### src/rtl/led_sched_pkg.sv
// Shared definitions for the status-LED blink-code scheduler.
package led_sched_pkg;
    typedef enum logic [2:0] {
        ST_IDLE,
        ST_ON,
        ST_OFF,
        ST_GAP,
        ST_DONE
    } state_t;

    localparam int CLOCK_HZ        = 27_000_000;
    localparam int TICK_CYCLES_DEF = CLOCK_HZ / 2;
endpackage

### src/rtl/led_code_scheduler_if.sv
// Requester-side bundle: req/count in, ack/status/LED out.
interface led_code_scheduler_if #(
    parameter int NUM_REQ = 4,
    parameter int CNT_W   = 4
);
    localparam int ID_W = $clog2(NUM_REQ);

    logic [NUM_REQ-1:0]       req;
    logic [NUM_REQ*CNT_W-1:0] count;
    logic [NUM_REQ-1:0]       ack;
    logic                     busy;
    logic [ID_W-1:0]          grant_id;
    logic                     led;

    modport master (output req, count, input ack, busy, grant_id, led);
    modport slave  (input req, count, output ack, busy, grant_id, led);
endinterface

### src/rtl/led_tick_gen.sv
// Free-running modulo-TICK_CYCLES counter; one-cycle tick at the wrap, held off by clear.
module led_tick_gen
    import led_sched_pkg::*;
#(
    parameter int TICK_CYCLES = TICK_CYCLES_DEF
) (
    input  logic clock,
    input  logic reset,
    input  logic clear,
    output logic tick
);
    localparam int            TW   = $clog2(TICK_CYCLES);
    localparam logic [TW-1:0] LAST = TW'(TICK_CYCLES - 1);

    logic [TW-1:0] cnt;

    assign tick = !clear && (cnt == LAST);

    always_ff @(posedge clock or posedge reset) begin
        if (reset)
            cnt <= '0;
        else if (clear || cnt == LAST)
            cnt <= '0;
        else
            cnt <= cnt + 1'b1;
    end
endmodule

### src/rtl/led_code_scheduler.sv
// Fixed-priority arbiter plus blink-code sequencer driving the shared status LED.
module led_code_scheduler
    import led_sched_pkg::*;
#(
    parameter int NUM_REQ     = 4,
    parameter int CNT_W       = 4,
    parameter int TICK_CYCLES = TICK_CYCLES_DEF,
    parameter int GAP_TICKS   = 4
) (
    input logic                  clock,
    input logic                  reset,
    led_code_scheduler_if.slave  bus
);
    localparam int ID_W  = $clog2(NUM_REQ);
    localparam int GAP_W = (GAP_TICKS > 0) ? $clog2(GAP_TICKS + 1) : 1;
    localparam logic [GAP_W-1:0] GAP_LAST = GAP_W'((GAP_TICKS > 0) ? GAP_TICKS - 1 : 0);

    state_t             state, state_nxt;
    logic [CNT_W-1:0]   remaining, remaining_nxt;
    logic [GAP_W-1:0]   gap_cnt, gap_cnt_nxt;
    logic [ID_W-1:0]    grant_q, grant_nxt;
    logic [NUM_REQ-1:0] ack_q, ack_nxt;
    logic               led_q, busy_q;
    logic               tick, tick_clr;
    logic               win;
    logic [ID_W-1:0]    win_id;

    assign tick_clr = (state == ST_IDLE);

    led_tick_gen #(.TICK_CYCLES(TICK_CYCLES)) u_tick (
        .clock (clock),
        .reset (reset),
        .clear (tick_clr),
        .tick  (tick)
    );

    // Scan downward so the lowest asserted index is the last one written.
    always_comb begin
        win    = 1'b0;
        win_id = '0;
        for (int i = NUM_REQ - 1; i >= 0; i--) begin
            if (bus.req[i]) begin
                win    = 1'b1;
                win_id = ID_W'(i);
            end
        end
    end

    always_comb begin
        state_nxt     = state;
        remaining_nxt = remaining;
        gap_cnt_nxt   = gap_cnt;
        grant_nxt     = grant_q;
        case (state)
            ST_IDLE: if (win) begin
                grant_nxt     = win_id;
                remaining_nxt = bus.count[win_id*CNT_W +: CNT_W];
                state_nxt     = (remaining_nxt != '0) ? ST_ON : ST_DONE;
            end
            ST_ON: if (tick) state_nxt = ST_OFF;
            ST_OFF: if (tick) begin
                remaining_nxt = remaining - 1'b1;
                if (remaining > 1)
                    state_nxt = ST_ON;
                else if (GAP_TICKS == 0)
                    state_nxt = ST_DONE;
                else begin
                    state_nxt   = ST_GAP;
                    gap_cnt_nxt = '0;
                end
            end
            ST_GAP: if (tick) begin
                if (gap_cnt == GAP_LAST)
                    state_nxt = ST_DONE;
                else
                    gap_cnt_nxt = gap_cnt + 1'b1;
            end
            ST_DONE: state_nxt = ST_IDLE;
            default: state_nxt = ST_IDLE;
        endcase

        ack_nxt = '0;
        if (state_nxt == ST_DONE) ack_nxt[grant_nxt] = 1'b1;
    end

    always_ff @(posedge clock or posedge reset) begin
        if (reset) begin
            state     <= ST_IDLE;
            remaining <= '0;
            gap_cnt   <= '0;
            grant_q   <= '0;
            ack_q     <= '0;
            led_q     <= 1'b0;
            busy_q    <= 1'b0;
        end else begin
            state     <= state_nxt;
            remaining <= remaining_nxt;
            gap_cnt   <= gap_cnt_nxt;
            grant_q   <= grant_nxt;
            ack_q     <= ack_nxt;
            led_q     <= (state_nxt == ST_ON);
            busy_q    <= (state_nxt != ST_IDLE);
        end
    end

    assign bus.ack      = ack_q;
    assign bus.busy     = busy_q;
    assign bus.grant_id = grant_q;
    assign bus.led      = led_q;
endmodule

### src/flat_wrapper.sv
// flat-port wrapper written by rule: the top's interface ports become plain ports
module led_code_scheduler_flat import led_sched_pkg::*;
#(
    parameter int NUM_REQ     = 4,
    parameter int CNT_W       = 4,
    parameter int TICK_CYCLES = TICK_CYCLES_DEF,
    parameter int GAP_TICKS   = 4
)
  (clock, reset, bus_req, bus_count, bus_ack, bus_busy, bus_grant_id, bus_led);
  led_code_scheduler_if #(.NUM_REQ(NUM_REQ), .CNT_W(CNT_W)) bus_i ();
  input logic clock;
  input logic reset;
  input wire logic [$bits(bus_i.req)-1:0] bus_req;
  input wire logic [$bits(bus_i.count)-1:0] bus_count;
  output wire logic [$bits(bus_i.ack)-1:0] bus_ack;
  output wire logic [$bits(bus_i.busy)-1:0] bus_busy;
  output wire logic [$bits(bus_i.grant_id)-1:0] bus_grant_id;
  output wire logic [$bits(bus_i.led)-1:0] bus_led;
  assign bus_i.req = bus_req;
  assign bus_i.count = bus_count;
  assign bus_ack = bus_i.ack;
  assign bus_busy = bus_i.busy;
  assign bus_grant_id = bus_i.grant_id;
  assign bus_led = bus_i.led;
  led_code_scheduler #(.NUM_REQ(NUM_REQ), .CNT_W(CNT_W), .TICK_CYCLES(TICK_CYCLES), .GAP_TICKS(GAP_TICKS)) u_core (.clock(clock), .reset(reset), .bus(bus_i));
endmodule
### config.mk
export PLATFORM = asap7
export DESIGN_NAME = led_code_scheduler_flat
export DESIGN_NICKNAME = d
export VERILOG_FILES = /design/src/rtl/led_sched_pkg.sv /design/src/rtl/led_code_scheduler_if.sv /design/src/rtl/led_tick_gen.sv /design/src/rtl/led_code_scheduler.sv /design/src/flat_wrapper.sv
export SDC_FILE = /design/constraint.sdc
export NUM_CORES = 1
export LEC_CHECK = 0
export BUFFER_PORTS_ARGS = -buffer_cell BUFx2_ASAP7_75t_R
export CAP_MARGIN = 20
export CELL_PAD_IN_SITES_DETAIL_PLACEMENT = 2
export CELL_PAD_IN_SITES_GLOBAL_PLACEMENT = 2
export CORE_MARGIN = 0.5
export CORE_UTILIZATION = 40
export CORNER = BC
export CTS_CLUSTER_SIZE = 40
export DETAILED_ROUTE_END_ITERATION = 16
export HOLD_SLACK_MARGIN = 3.0
export PLACE_DENSITY = 0.78
export SYNTH_ARGS = -nofsm -noshare
export SYNTH_HDL_FRONTEND = slang
export SYNTH_SLANG_ARGS = --single-unit
### constraint.sdc
# times in ps, capacitances in fF
create_clock -name clock -period 530 [get_ports clock]
set_input_delay 106 -clock clock [delete_from_list [all_inputs] [get_ports clock]]
set_output_delay 106 -clock clock [all_outputs]
set_load 1 [all_outputs]
# Yosys cells after proc, flatten, opt, wreduce, memory -nomap -nowiden

Cells that the tools add are included.

Bits in registers: 42
Bits of input ports: 22
Output and inout port bits: 8
Word-level logic and storage cells: 68

Add/sub/neg operators: 3
$lt $le $gt $ge: 3
Equal/unequal tests: 12
Shift operators: 1
Multiplexer cells: 30
Reduce and logical (&&, ||, !) cells: 11

Operators with widths:

| cell                                                                             | count |
|---|---|
| 3-bit 2-to-1 mux                                                                 | 10 |
| 24-bit by 1-bit adder with 24-bit output (second input constant)                 | 1 |
| 24-bit == test (second input constant)                                           | 1 |
| 24-bit 2-to-1 mux                                                                | 1 |
| 16-bit by 5-bit variable part select with 4-bit output                           | 1 |
| 2-bit 2-to-1 mux                                                                 | 7 |
| 4-bit 2-to-1 mux                                                                 | 3 |
| 3-bit case mux with 4 select lines                                               | 1 |
| 3-bit by 2-bit == test with 1-bit output (second input constant)                 | 3 |
| 4-bit case mux with 2 select lines                                               | 1 |
| 3-bit by 1-bit == test with 1-bit output (second input constant)                 | 2 |
| 2-bit by 1-bit != test with 1-bit output (second input constant)                 | 3 |
| 3-bit case mux with 2 select lines                                               | 1 |
| 1-bit 2-to-1 mux                                                                 | 5 |
| 5-bit AND reduction                                                              | 1 |
| 4-bit by 1-bit greater-than comparator with 1-bit output (second input constant) | 1 |
| 2-bit != test (second input constant)                                            | 2 |
| 2-bit nonzero test                                                               | 2 |
| 4-bit nonzero test                                                               | 1 |
| 4-bit by 1-bit subtractor with 4-bit output (second input constant)              | 1 |
| 3-bit by 1-bit adder with 3-bit output (second input constant)                   | 1 |
| 3-bit == test (second input constant)                                            | 1 |
| 3-bit logical NOT                                                                | 1 |
| 2-bit by 3-bit < comparator with 1-bit output (second input constant)            | 1 |
| 7 further kinds                                                                  | 8 |

# Depth between registers and ports, before layout

Gate-level depths: netlist of the first run.

Depth after elaboration: 11
Gate-level depth with buffers: 8
Mapped depth without buffers: 6

# By module

A second synthesis of the first run with hierarchy kept.

Cell total of the unflattened synthesis: 243
Area total of the unflattened synthesis: 34.161 µm²

Modules (own cells, without submodules):

| module             | times used | cells each | area each (µm²) | seq. area each (µm²) |
|---|---|---|---|---|
| led_tick_gen       | 1          | 110        | 17.554          | 9.098 |
| led_code_scheduler | 1          | 133        | 16.607          | 6.823 |

# Worst setup path before layout of the first run

OpenSTA, ideal clock, no wires.

Path kind: register to register
Start: reg u_core.u_tick.cnt[0]
End: reg u_core.u_tick.cnt[23]
Setup time: 14.8 ps
Arrival: 261.8 ps
Required time: 515.2 ps
Setup slack: 253.4 ps
Stages on the path, launching flop included: 8
Buffers on the path: 1
Period minus slack after synthesis: 276.6 ps
Cell sequence: DFFASRHQNx1 OR5x1 BUFx3 OR5x1 OR4x2 OR5x1 OAI21x1 AND3x2

Longest elaborated chain between the ends: 3
Elaborated cells on any way between the ends: 4
Classes of those cells: add/sub (1); eq/ne (1); mux (1); reduce/logical (1)

Ends and longest elaborated chain:

| what                                                                                             | line               | source |
|---|---|---|
| from (decl)                                                                                      | led_tick_gen.sv:15 | `logic [TW-1:0] cnt;` |
| from (signal assigned)                                                                           | led_tick_gen.sv:25 | `cnt <= cnt + 1'b1;` |
| parallel branches: the longest is 2 deep, another holds 24-bit by 1-bit adder with 24-bit output | -                  |  |
| 24-bit 2-to-1 mux *                                                                              | led_tick_gen.sv:22 | `else if (clear \|\| cnt == LAST)` |

Every way passes the cells marked *.
A chain may end at the register's enable or synchronous reset.

# Final worst setup path of the first run

Ends and elaborated chain as after synthesis.

==> impl_metrics.csv, run 1 <==
group,metric,value,unit
critical_path,r2r_end,"u_core.u_tick.cnt[23]$_DFF_PP0_",
clock_network,cts_root_buf,"BUFx2",
clock_network,clockBufferDepth,2,
critical_path,critPathLaunch,"u_core.u_tick.cnt[0]$_DFF_PP0_",
drt,totalWireLength,711,µm
placed_design,gp_congestion,0.542,
clock_network,cts.repair.resized,0,
clock_network,tritoncts,"built",
global_routing,grt_overflow,0,
drt,dr.first_iter.drc_count,40,
final_layout,area_delta_synth_final,18.9,%
critical_path,worstSetupStartpointType,"flip-flop",
sta,hold_viol,0,
floorplan,io_pins,30,
sta,worst_pin_slew,68.0,ps
placed_design,dp_slack,239,ps
synthesis,ys_warn_count,1,
sta,setup_ws,233,ps
floorplan,initial_utilization,0.412,
synthesis,synth_top_area_frac,0.451,
placed_design,port_buffers,29,
drt,num_vias,2524,
final_layout,antenna_cells,0,
synthesis,synthCells,246,
global_routing,grt_pass1_wl,1.18,mm
critical_path,rr_startpoint,"u_core.u_tick.cnt[0]$_DFF_PP0_",
critical_path,reg2reg_slack,233,ps
drt,dr_wl_m4,37,µm
sta,setup_viol,0,
drt,m2_length,288,µm
floorplan,fp-row-count,34,
placed_design,hpwl,559,µm
power_and_ir_drop,seq_power_share,0.474,
sta,max_slew_margin,0.787,
critical_path,arrival,325,ps
final_layout,num-fill-cells,589,
synthesis,yosys.cell_types.count,37,
synthesis,synth_area_leaders,"DFFASRHQNx1 45%, AND3x1 8.2%, OR3x1 5.0%, NAND2x1 4.2%, OR2x2 3.2%",
clock_network,numCtsBuffers,5,
clock_network,cts.clk_slew.worst_paths,31,ps
critical_path,rr_worst_depth,6,
outcome,run_status,"complete, no violations",
global_routing,grt_use_total,0.0838,
sta,skew,4.73,ps
power_and_ir_drop,power_density,6750,nW/µm²
clock_network,cts_hold_buf,0,
run,maxCapViolations,0,
floorplan,dieHeight,10.4,µm
drt,routedWlPerCell,1.83,µm
sta,min_period_over_period,0.560,
clock_network,htree_num_levels,2,
final_layout,drive_gt1_frac,0.269,
global_routing,grt_pass1_vias,2617,
power_and_ir_drop,ir_drop,1.32,mV
floorplan,die_x,10.4,µm
power_and_ir_drop,switching_share,0.361,
hold_path,min_path_type,"reg -> reg",
floorplan,coreArea,85.8,µm²
power_and_ir_drop,p_sw,0.102,mW
power_and_ir_drop,p_leak,20.2,nW
drt,drcViolationCount,0,
synthesis,seq_area_frac_synth,0.451,
sta,fin_crit,297,ps
power_and_ir_drop,share_comb_of_total_power,0.278,
sta,grt_setup_unrepaired,"false",
critical_path,crit_end,"u_core.u_tick.cnt[23]$_DFF_PP0_",
drt,viasPerCell,6.51,
clock_network,post-cts-setup-buffer-count,0,
clock_network,cts.sinks,42,
floorplan,die_area,108,µm²
sta,final_max_slew_viol_count,0,
synthesis,avgSynthCellArea,0.144,µm²
synthesis,synth-seq-cells,42,
sta,max_freq,3370,MHz
drt,first_pass_iters,3,
final_layout,nets,341,
critical_path,cp-end-kind,"flip-flop",
critical_path,cp.required,558,ps
global_routing,grt_max_degree,23,
drt,top_layer,"M5",
synthesis,syn_area,35.3,µm²
synthesis,synth_top_area_cell,"DFFASRHQNx1",
power_and_ir_drop,clkPwrFrac,0.249,
critical_path,crit_type,"reg -> reg",
final_layout,final_cell_mix,"42 x DFFASRHQNx1, 42 x TIEHIx1, 35 x BUFx2, 33 x AND3x1, 24 x INVx1",
clock_network,clk_latency,41,ps
critical_path,crit_fanout,7,
sta,setup_tns,0,ps
power_and_ir_drop,p_int,0.181,mW
drt,antenna_left,0,
drt,wl_m3,367,µm
## flip-flops by register name (all words and copies together) (netlist names)
register             flops
u_core.bus.grant_id      2
u_core.state             3
u_core.bus.led           1
u_core.u_tick.cnt       24
u_core.remaining         4
u_core.gap_cnt           3
u_core.bus.ack           4
u_core.bus.busy          1
## logic make-up (layout without fill, tap and decap cells)
kind of cell,count (synthesis),count (layout),synth area share
AOI/OAI and AO/OA,46,46,0.163
buffers and inverters,30,63,0.0425
other,1,42,0.00124
DFF,42,42,0.451
xor gates and xnor gates,5,5,0.0231
and+or+nand+nor,122,122,0.320
## power by group through the flow
stage               Combinational [mW]  Clock [mW]  Sequential, mW
finish                          0.0787      0.0704           0.134
detailed placement              0.0787           0           0.137
floorplan                       0.0650           0           0.134
global placement                0.0754           0           0.136
CTS                             0.0791      0.0724           0.134
global route                    0.0831      0.0751           0.136
## final cells by class
type                            instances  area (µm²)  share of cell area
Sequential cell                        42        15.9               0.379
Inverter                               24        1.05              0.0250
Clock buffer                            7       0.671              0.0160
Multi-Input combinational cell        173        17.9               0.425
Clock inverter                          1       0.102             0.00243
Timing Repair Buffer                   31        2.58              0.0614
Tie cell                               42        1.84              0.0437
Tap cell                               68        1.98              0.0472
## synthesized netlist by cell type
library cell	number
OR3x1	20
OAI22x1	5
AND3x2	1
OR4x2	1
OA21x2	9
BUFx2	5
OR4x1	1
AO211x2	1
NOR2x1	9
OA22x2	2
AND4x1	6
OAI21x1	9
AND2x2	9
OR3x4	3
INVx1	24
NOR3x1	1
OR2x2	13
AO22x1	1
OR5x1	5
TIEHIx1	1
DFFASRHQNx1	42
AO21x1	5
OR2x4	1
AOI221x1	1
BUFx3	1
XOR2x2	4
AO31x2	1
AND5x1	1
NAND3x1	1
OA211x2	1
AOI21x1	7
AOI22x1	2
AND3x1	33
OA222x2	1
XNOR2x1	1
AO32x1	1
NAND2x1	17
## stage by stage
stage          cells  total power, mW  cell area, µm²   util  hold WS [ps]
2_1_floorplan    287            0.199            37.1      -          35.7
3_3_place_gp     378            0.212            40.8  0.475          37.3
3_5_place_dp     380            0.216            41.2  0.481          37.5
4_1_cts          388            0.286            42.0  0.490          37.7
5_1_grt          388            0.294            42.0  0.490          39.3
6_report         388            0.283            42.0  0.490          36.9
## worst min path at each step
stage                                   from                            end  slack (ps)  cells past startpoint
3_5_place_dp   u_core.gap_cnt[2]$_DFFE_PP0P_  u_core.gap_cnt[2]$_DFFE_PP0P_          37                      1
5_1_grt        u_core.gap_cnt[2]$_DFFE_PP0P_  u_core.gap_cnt[2]$_DFFE_PP0P_          39                      1
2_1_floorplan  u_core.gap_cnt[2]$_DFFE_PP0P_  u_core.gap_cnt[2]$_DFFE_PP0P_          36                      1
6_report       u_core.gap_cnt[2]$_DFFE_PP0P_  u_core.gap_cnt[2]$_DFFE_PP0P_          37                      1
4_1_cts        u_core.gap_cnt[2]$_DFFE_PP0P_  u_core.gap_cnt[2]$_DFFE_PP0P_          38                      1
3_3_place_gp   u_core.gap_cnt[2]$_DFFE_PP0P_  u_core.gap_cnt[2]$_DFFE_PP0P_          37                      1
## critical path, stage by stage (launching register included)
cell         delay (ps)
DFFASRHQNx1          58
OR5x1                52
OR5x1                47
OR4x2                43
OR5x1                47
OAI21x1              13
AND3x2               21
## metal layers
| layer | vias up | track usage |
|---|---|---|
| M1 | 967 | - |
| M2 | 1436 | 0.194 |
| M3 | 100 | 0.172 |
| M7 | - | 0 |
| M5 | 0 | 0.0227 |
| M4 | 21 | 0.0189 |
| M6 | 0 | 0 |
(Power assumes the default switching activity.)
==> run 2: changes to the inputs <==
- clock period: 530 -> 290 ps (I/O delays scaled with it)
==> impl_metrics.csv, run 2 (synthesis gave the netlist of run 1 again) <==
group,metric,value,unit
run,maxCapViolations,0,
power_and_ir_drop,power,0.520,mW
global_routing,m4_usage,0.0222,
sta,setup_viol,0,
critical_path,worstSetupStartpointType,"flip-flop",
sta,setup_ws,23.7,ps
final_layout,largest_reg_flops,24,
clock_network,cts.clk_slew.worst_paths,29,ps
critical_path,cp.required,319,ps
final_layout,regMostFlops,"u_core.u_tick.cnt",
placed_design,place_area,41.3,µm²
placed_design,dp_slack,28.0,ps
sta,max_slew_margin,0.662,
drt,first_pass_iters,3,
global_routing,grt_max_degree,43,
placed_design,port_buffers,29,
global_routing,busiest_layer,"M2",
floorplan,dieHeight,10.4,µm
outcome,run_status,"complete, no violations",
sta,fin_crit,266,ps
clock_network,cts.sinks,42,
clock_network,numCtsBuffers,5,
clock_network,htree_num_levels,2,
floorplan,die_area,108,µm²
critical_path,cp-end-kind,"flip-flop",
sta,max_freq,3760,MHz
clock_network,cts_root_buf,"BUFx2",
sta,skew,4.56,ps
drt,viasPerCell,6.42,
final_layout,final_cell_mix,"42 x DFFASRHQNx1, 42 x TIEHIx1, 35 x BUFx2, 33 x AND3x1, 24 x INVx1",
critical_path,crit_fanout,6,
global_routing,grt_overflow,0,
critical_path,arrival,295,ps
final_layout,antenna_cells,0,
critical_path,crit_type,"reg -> reg",
clock_network,cts_hold_buf,0,
global_routing,m3_usage,0.168,
floorplan,fp-row-count,34,
global_routing,grt_pass1_wl,1.18,mm
drt,antenna_left,0,
final_layout,nets,345,
global_routing,grt_pass1_vias,2560,
drt,routedWlPerCell,1.77,µm
floorplan,coreArea,85.8,µm²
global_routing,grt_use_total,0.0843,
final_layout,area_delta_synth_final,19.1,%
sta,min_period_over_period,0.918,
drt,dr.first_iter.drc_count,27,
final_layout,postLayoutCellArea,42.1,µm²
clock_network,clockBufferDepth,2,
drt,totalWireLength,695,µm
hold_path,min_path_type,"reg -> reg",
floorplan,initial_utilization,0.412,
sta,grt_setup_unrepaired,"false",
drt,drcViolationCount,0,
sta,hold_viol,0,
floorplan,io_pins,30,
sta,final_max_slew_viol_count,0,
clock_network,clk_latency,41,ps
global_routing,globalRoutem2Util,0.202,
sta,worst_pin_slew,108,ps
power_and_ir_drop,p_leak,20.5,nW
sta,setup_tns,0,ps
final_layout,final_util,0.490,
clock_network,cts.repair.resized,0,
clock_network,tritoncts,"built",
placed_design,gp_congestion,0.535,
clock_network,post-cts-setup-buffer-count,0,
placed_design,hpwl,548,µm
power_and_ir_drop,ir_drop,2.45,mV
floorplan,die_x,10.4,µm
power_and_ir_drop,power_density,12400,nW/µm²
drt,num_vias,2518,
final_layout,drive_gt1_frac,0.278,
run 2: metrics by stage:
stage	hold WS, ps	instances
3_5_place_dp	37.4	384
3_3_place_gp	37.1	384
5_1_grt	39.0	392
2_1_floorplan	35.7	287
4_1_cts	37.5	392
6_report	37.5	392
run 2: final cells by class:
cell class,instances,area [µm²]
Fill cell,594,43.7
Timing Repair Buffer,35,2.64
Tap cell,68,1.98
Clock inverter,1,0.102
Clock buffer,7,0.671
Multi-Input combinational cell,173,17.9
Sequential cell,42,15.9
Inverter,24,1.05
Tie cell,42,1.84
run 2: final timing paths:
| path | start | to | slack, ps | cells past startpoint |
|---|---|---|---|---|
| max | u_core.u_tick.cnt[1]$_DFF_PP0_ | u_core.u_tick.cnt[23]$_DFF_PP0_ | 24 | 6 |
| min | u_core.gap_cnt[2]$_DFFE_PP0P_ | u_core.gap_cnt[2]$_DFFE_PP0P_ | 37 | 1 |
| max reg2reg | u_core.u_tick.cnt[1]$_DFF_PP0_ | u_core.u_tick.cnt[23]$_DFF_PP0_ | 24 | 6 |
| min reg2reg | u_core.gap_cnt[2]$_DFFE_PP0P_ | u_core.gap_cnt[2]$_DFFE_PP0P_ | 37 | 1 |
| max in group asynchronous | reset | u_core.gap_cnt[2]$_DFFE_PP0P_ | 218 | 3 |
| min in group asynchronous | reset | u_core.u_tick.cnt[0]$_DFF_PP0_ | 38 | 3 |
run 2: per-layer routing:
| layer | wire length, µm | part of all wire | up-vias |
|---|---|---|---|
| M5 | 15 | 0.022 | 0 |
| M1 | - | - | 975 |
| M6 | 0 | 0 | 0 |
| M7 | 0 | 0 | - |
| M2 | 292 | 0.42 | 1446 |
| M4 | 26 | 0.037 | 21 |
| M3 | 361 | 0.52 | 76 |
run 2: power by group:
part           switching [mW]  total (mW)  internal (mW)  leakage, nW
logic                  0.0723       0.150         0.0778         15.5
clock network          0.0745       0.129         0.0542        0.571
registers              0.0401       0.242          0.201         4.46
run 2: worst max-delay path: stages, from the launching register on:
cell and delay, ps:
DFFASRHQNx1 56, OR5x1 39, OR5x1 35, OR4x2 42
OR5x1 47, OAI21x1 13, AND3x2 21
==> run 3: changes to the inputs <==
- clock period: 290 -> 249 ps (I/O delays scaled with it)
==> impl_metrics.csv, run 3 (synthesis gave the netlist of run 1 again) <==
group,metric,value,unit
outcome,run_status,"complete, no violations",
global_routing,grt_use_total,0.0865,
global_routing,grt_overflow,0,
critical_path,crit_type,"reg -> reg",
drt,first_pass_iters,2,
placed_design,hpwl,576,µm
power_and_ir_drop,power_density,14000,nW/µm²
clock_network,clockBufferDepth,2,
final_layout,area_delta_synth_final,21.1,%
power_and_ir_drop,ir_drop,3.52,mV
placed_design,gp_congestion,0.550,
sta,setup_tns,0,ps
placed_design,dp_cells,394,
clock_network,htree_num_levels,2,
clock_network,cts.sinks,42,
floorplan,fp-row-count,34,
placed_design,port_buffers,29,
drt,routedWlPerCell,1.81,µm
sta,max_freq,4130,MHz
drt,drcViolationCount,0,
clock_network,cts_hold_buf,0,
power_and_ir_drop,power,0.600,mW
critical_path,cp_slowest_stage_delay,47,ps
critical_path,arrival,270,ps
final_layout,final_util,0.499,
final_layout,postLayoutCellArea,42.8,µm²
global_routing,grt_max_degree,43,
sta,final_max_slew_viol_count,0,
placed_design,place_area,42.2,µm²
floorplan,io_pins,30,
final_layout,final_cell_mix,"42 x DFFASRHQNx1, 42 x TIEHIx1, 34 x BUFx2, 33 x AND3x1, 24 x INVx1",
hold_path,min_path_type,"in -> async",
run,maxCapViolations,0,
floorplan,die_x,10.4,µm
clock_network,cts.clk_slew.worst_paths,31,ps
sta,min_period_over_period,0.973,
critical_path,crit_chain,"OR5x1 > OR5x1 > OR4x2 > OR5x1 > OAI21x1 > AND3x2",
final_layout,largest_reg_flops,24,
final_layout,num-fill-cells,592,
clock_network,numCtsBuffers,5,
critical_path,worstSetupStartpointType,"flip-flop",
clock_network,cts.repair.resized,0,
clock_network,clk_latency,41,ps
floorplan,initial_utilization,0.412,
final_layout,regMostFlops,"u_core.u_tick.cnt",
sta,skew,4.64,ps
drt,totalWireLength,727,µm
clock_network,cts_root_buf,"BUFx2",
global_routing,grt_pass1_wl,1.21,mm
critical_path,cp-end-kind,"flip-flop",
sta,worst_pin_slew,102,ps
clock_network,post-cts-setup-buffer-count,0,
floorplan,dieHeight,10.4,µm
clock_network,tritoncts,"built",
power_and_ir_drop,p_leak,21.6,nW
drt,wl_m3,370,µm
final_layout,layout.cells.non_filler,402,
final_layout,antenna_cells,0,
drt,viasPerCell,6.47,
drt,m2_length,302,µm
sta,hold_viol,0,
final_layout,nets,355,
sta,fin_crit,242,ps
critical_path,cp.required,277,ps
critical_path,path_common_cell,"OR5x1",
floorplan,coreArea,85.8,µm²
sta,grt_setup_unrepaired,"false",
sta,setup_viol,0,
drt,num_vias,2599,
global_routing,grt_pass1_vias,2600,
critical_path,crit_fanout,4,
drt,antenna_left,0,
final_layout,drive_gt1_frac,0.299,
drt,dr_wl_m4,36,µm
floorplan,die_area,108,µm²
critical_path,worst_path_max_delay_cell,"DFFASRHQNx1",
drt,dr.first_iter.drc_count,59,
sta,max_slew_margin,0.682,
-- run 3: cell count changes in the layout (fill, tap and decap cells not counted) --
cell,before,now
BUFx2,35,34
BUFx12,1,0
BUFx3,6,16
INVx3,0,2
-- run 3: layer usage --
metal / track usage / vias up / share of wire
M1: - / 995 / -
M2: 0.204 / 1475 / 0.42
M3: 0.175 / 107 / 0.51
M4: 0.0181 / 22 / 0.050
M5: 0.0238 / 0 / 0.023
M6: 0 / 0 / 0
M7: 0 / - / 0
-- run 3: area by class of cell --
cell class | count | area [µm²] | area share
Multi-Input combinational cell | 173 | 17.9 | 0.418
Sequential cell | 42 | 15.9 | 0.372
Timing Repair Buffer | 45 | 3.51 | 0.0821
Tap cell | 68 | 1.98 | 0.0464
Tie cell | 42 | 1.84 | 0.0429
Inverter | 24 | 1.05 | 0.0245
Clock buffer | 5 | 0.365 | 0.00852
Clock inverter | 3 | 0.248 | 0.00579
-- run 3: where the power goes --
part / switching (mW) / internal, mW
Sequential: 0.0387 / 0.233
Combinational: 0.0970 / 0.104
Clock: 0.0910 / 0.0357
Total: 0.227 / 0.373
-- run 3: critical path, delay by kind of cell, from the launching register on --
kind             cells  cell delay (ps)
AND/OR/NAND/NOR      5              168
flip-flops           1               47
AO/OA/AOI/OAI        1               12
-- run 3: metrics by stage --
stage / setup slack, ps / hold slack [ps]
global placement: 14.5 / 37.5
CTS: 7.01 / 32.7
detailed placement: 12.3 / 38.5
floorplan: -23.8 / 35.7
finish: 6.79 / 31.8
global route: 0.141 / 33.2
-- run 3: path summary, 6_finish.rpt --
kind	from	endpoint	slack [ps]	cells after the start
min reg2reg	u_core.gap_cnt[2]$_DFFE_PP0P_	u_core.gap_cnt[2]$_DFFE_PP0P_	38	1
max	u_core.u_tick.cnt[2]$_DFF_PP0_	u_core.u_tick.cnt[23]$_DFF_PP0_	7	6
min	reset	u_core.u_tick.cnt[4]$_DFF_PP0_	32	3
max reg2reg	u_core.u_tick.cnt[2]$_DFF_PP0_	u_core.u_tick.cnt[23]$_DFF_PP0_	7	6
min in group clock	bus_req[0]	u_core.bus.grant_id[0]$_DFF_PP0_	34	3
max in group asynchronous	reset	u_core.gap_cnt[0]$_DFFE_PP0P_	188	3
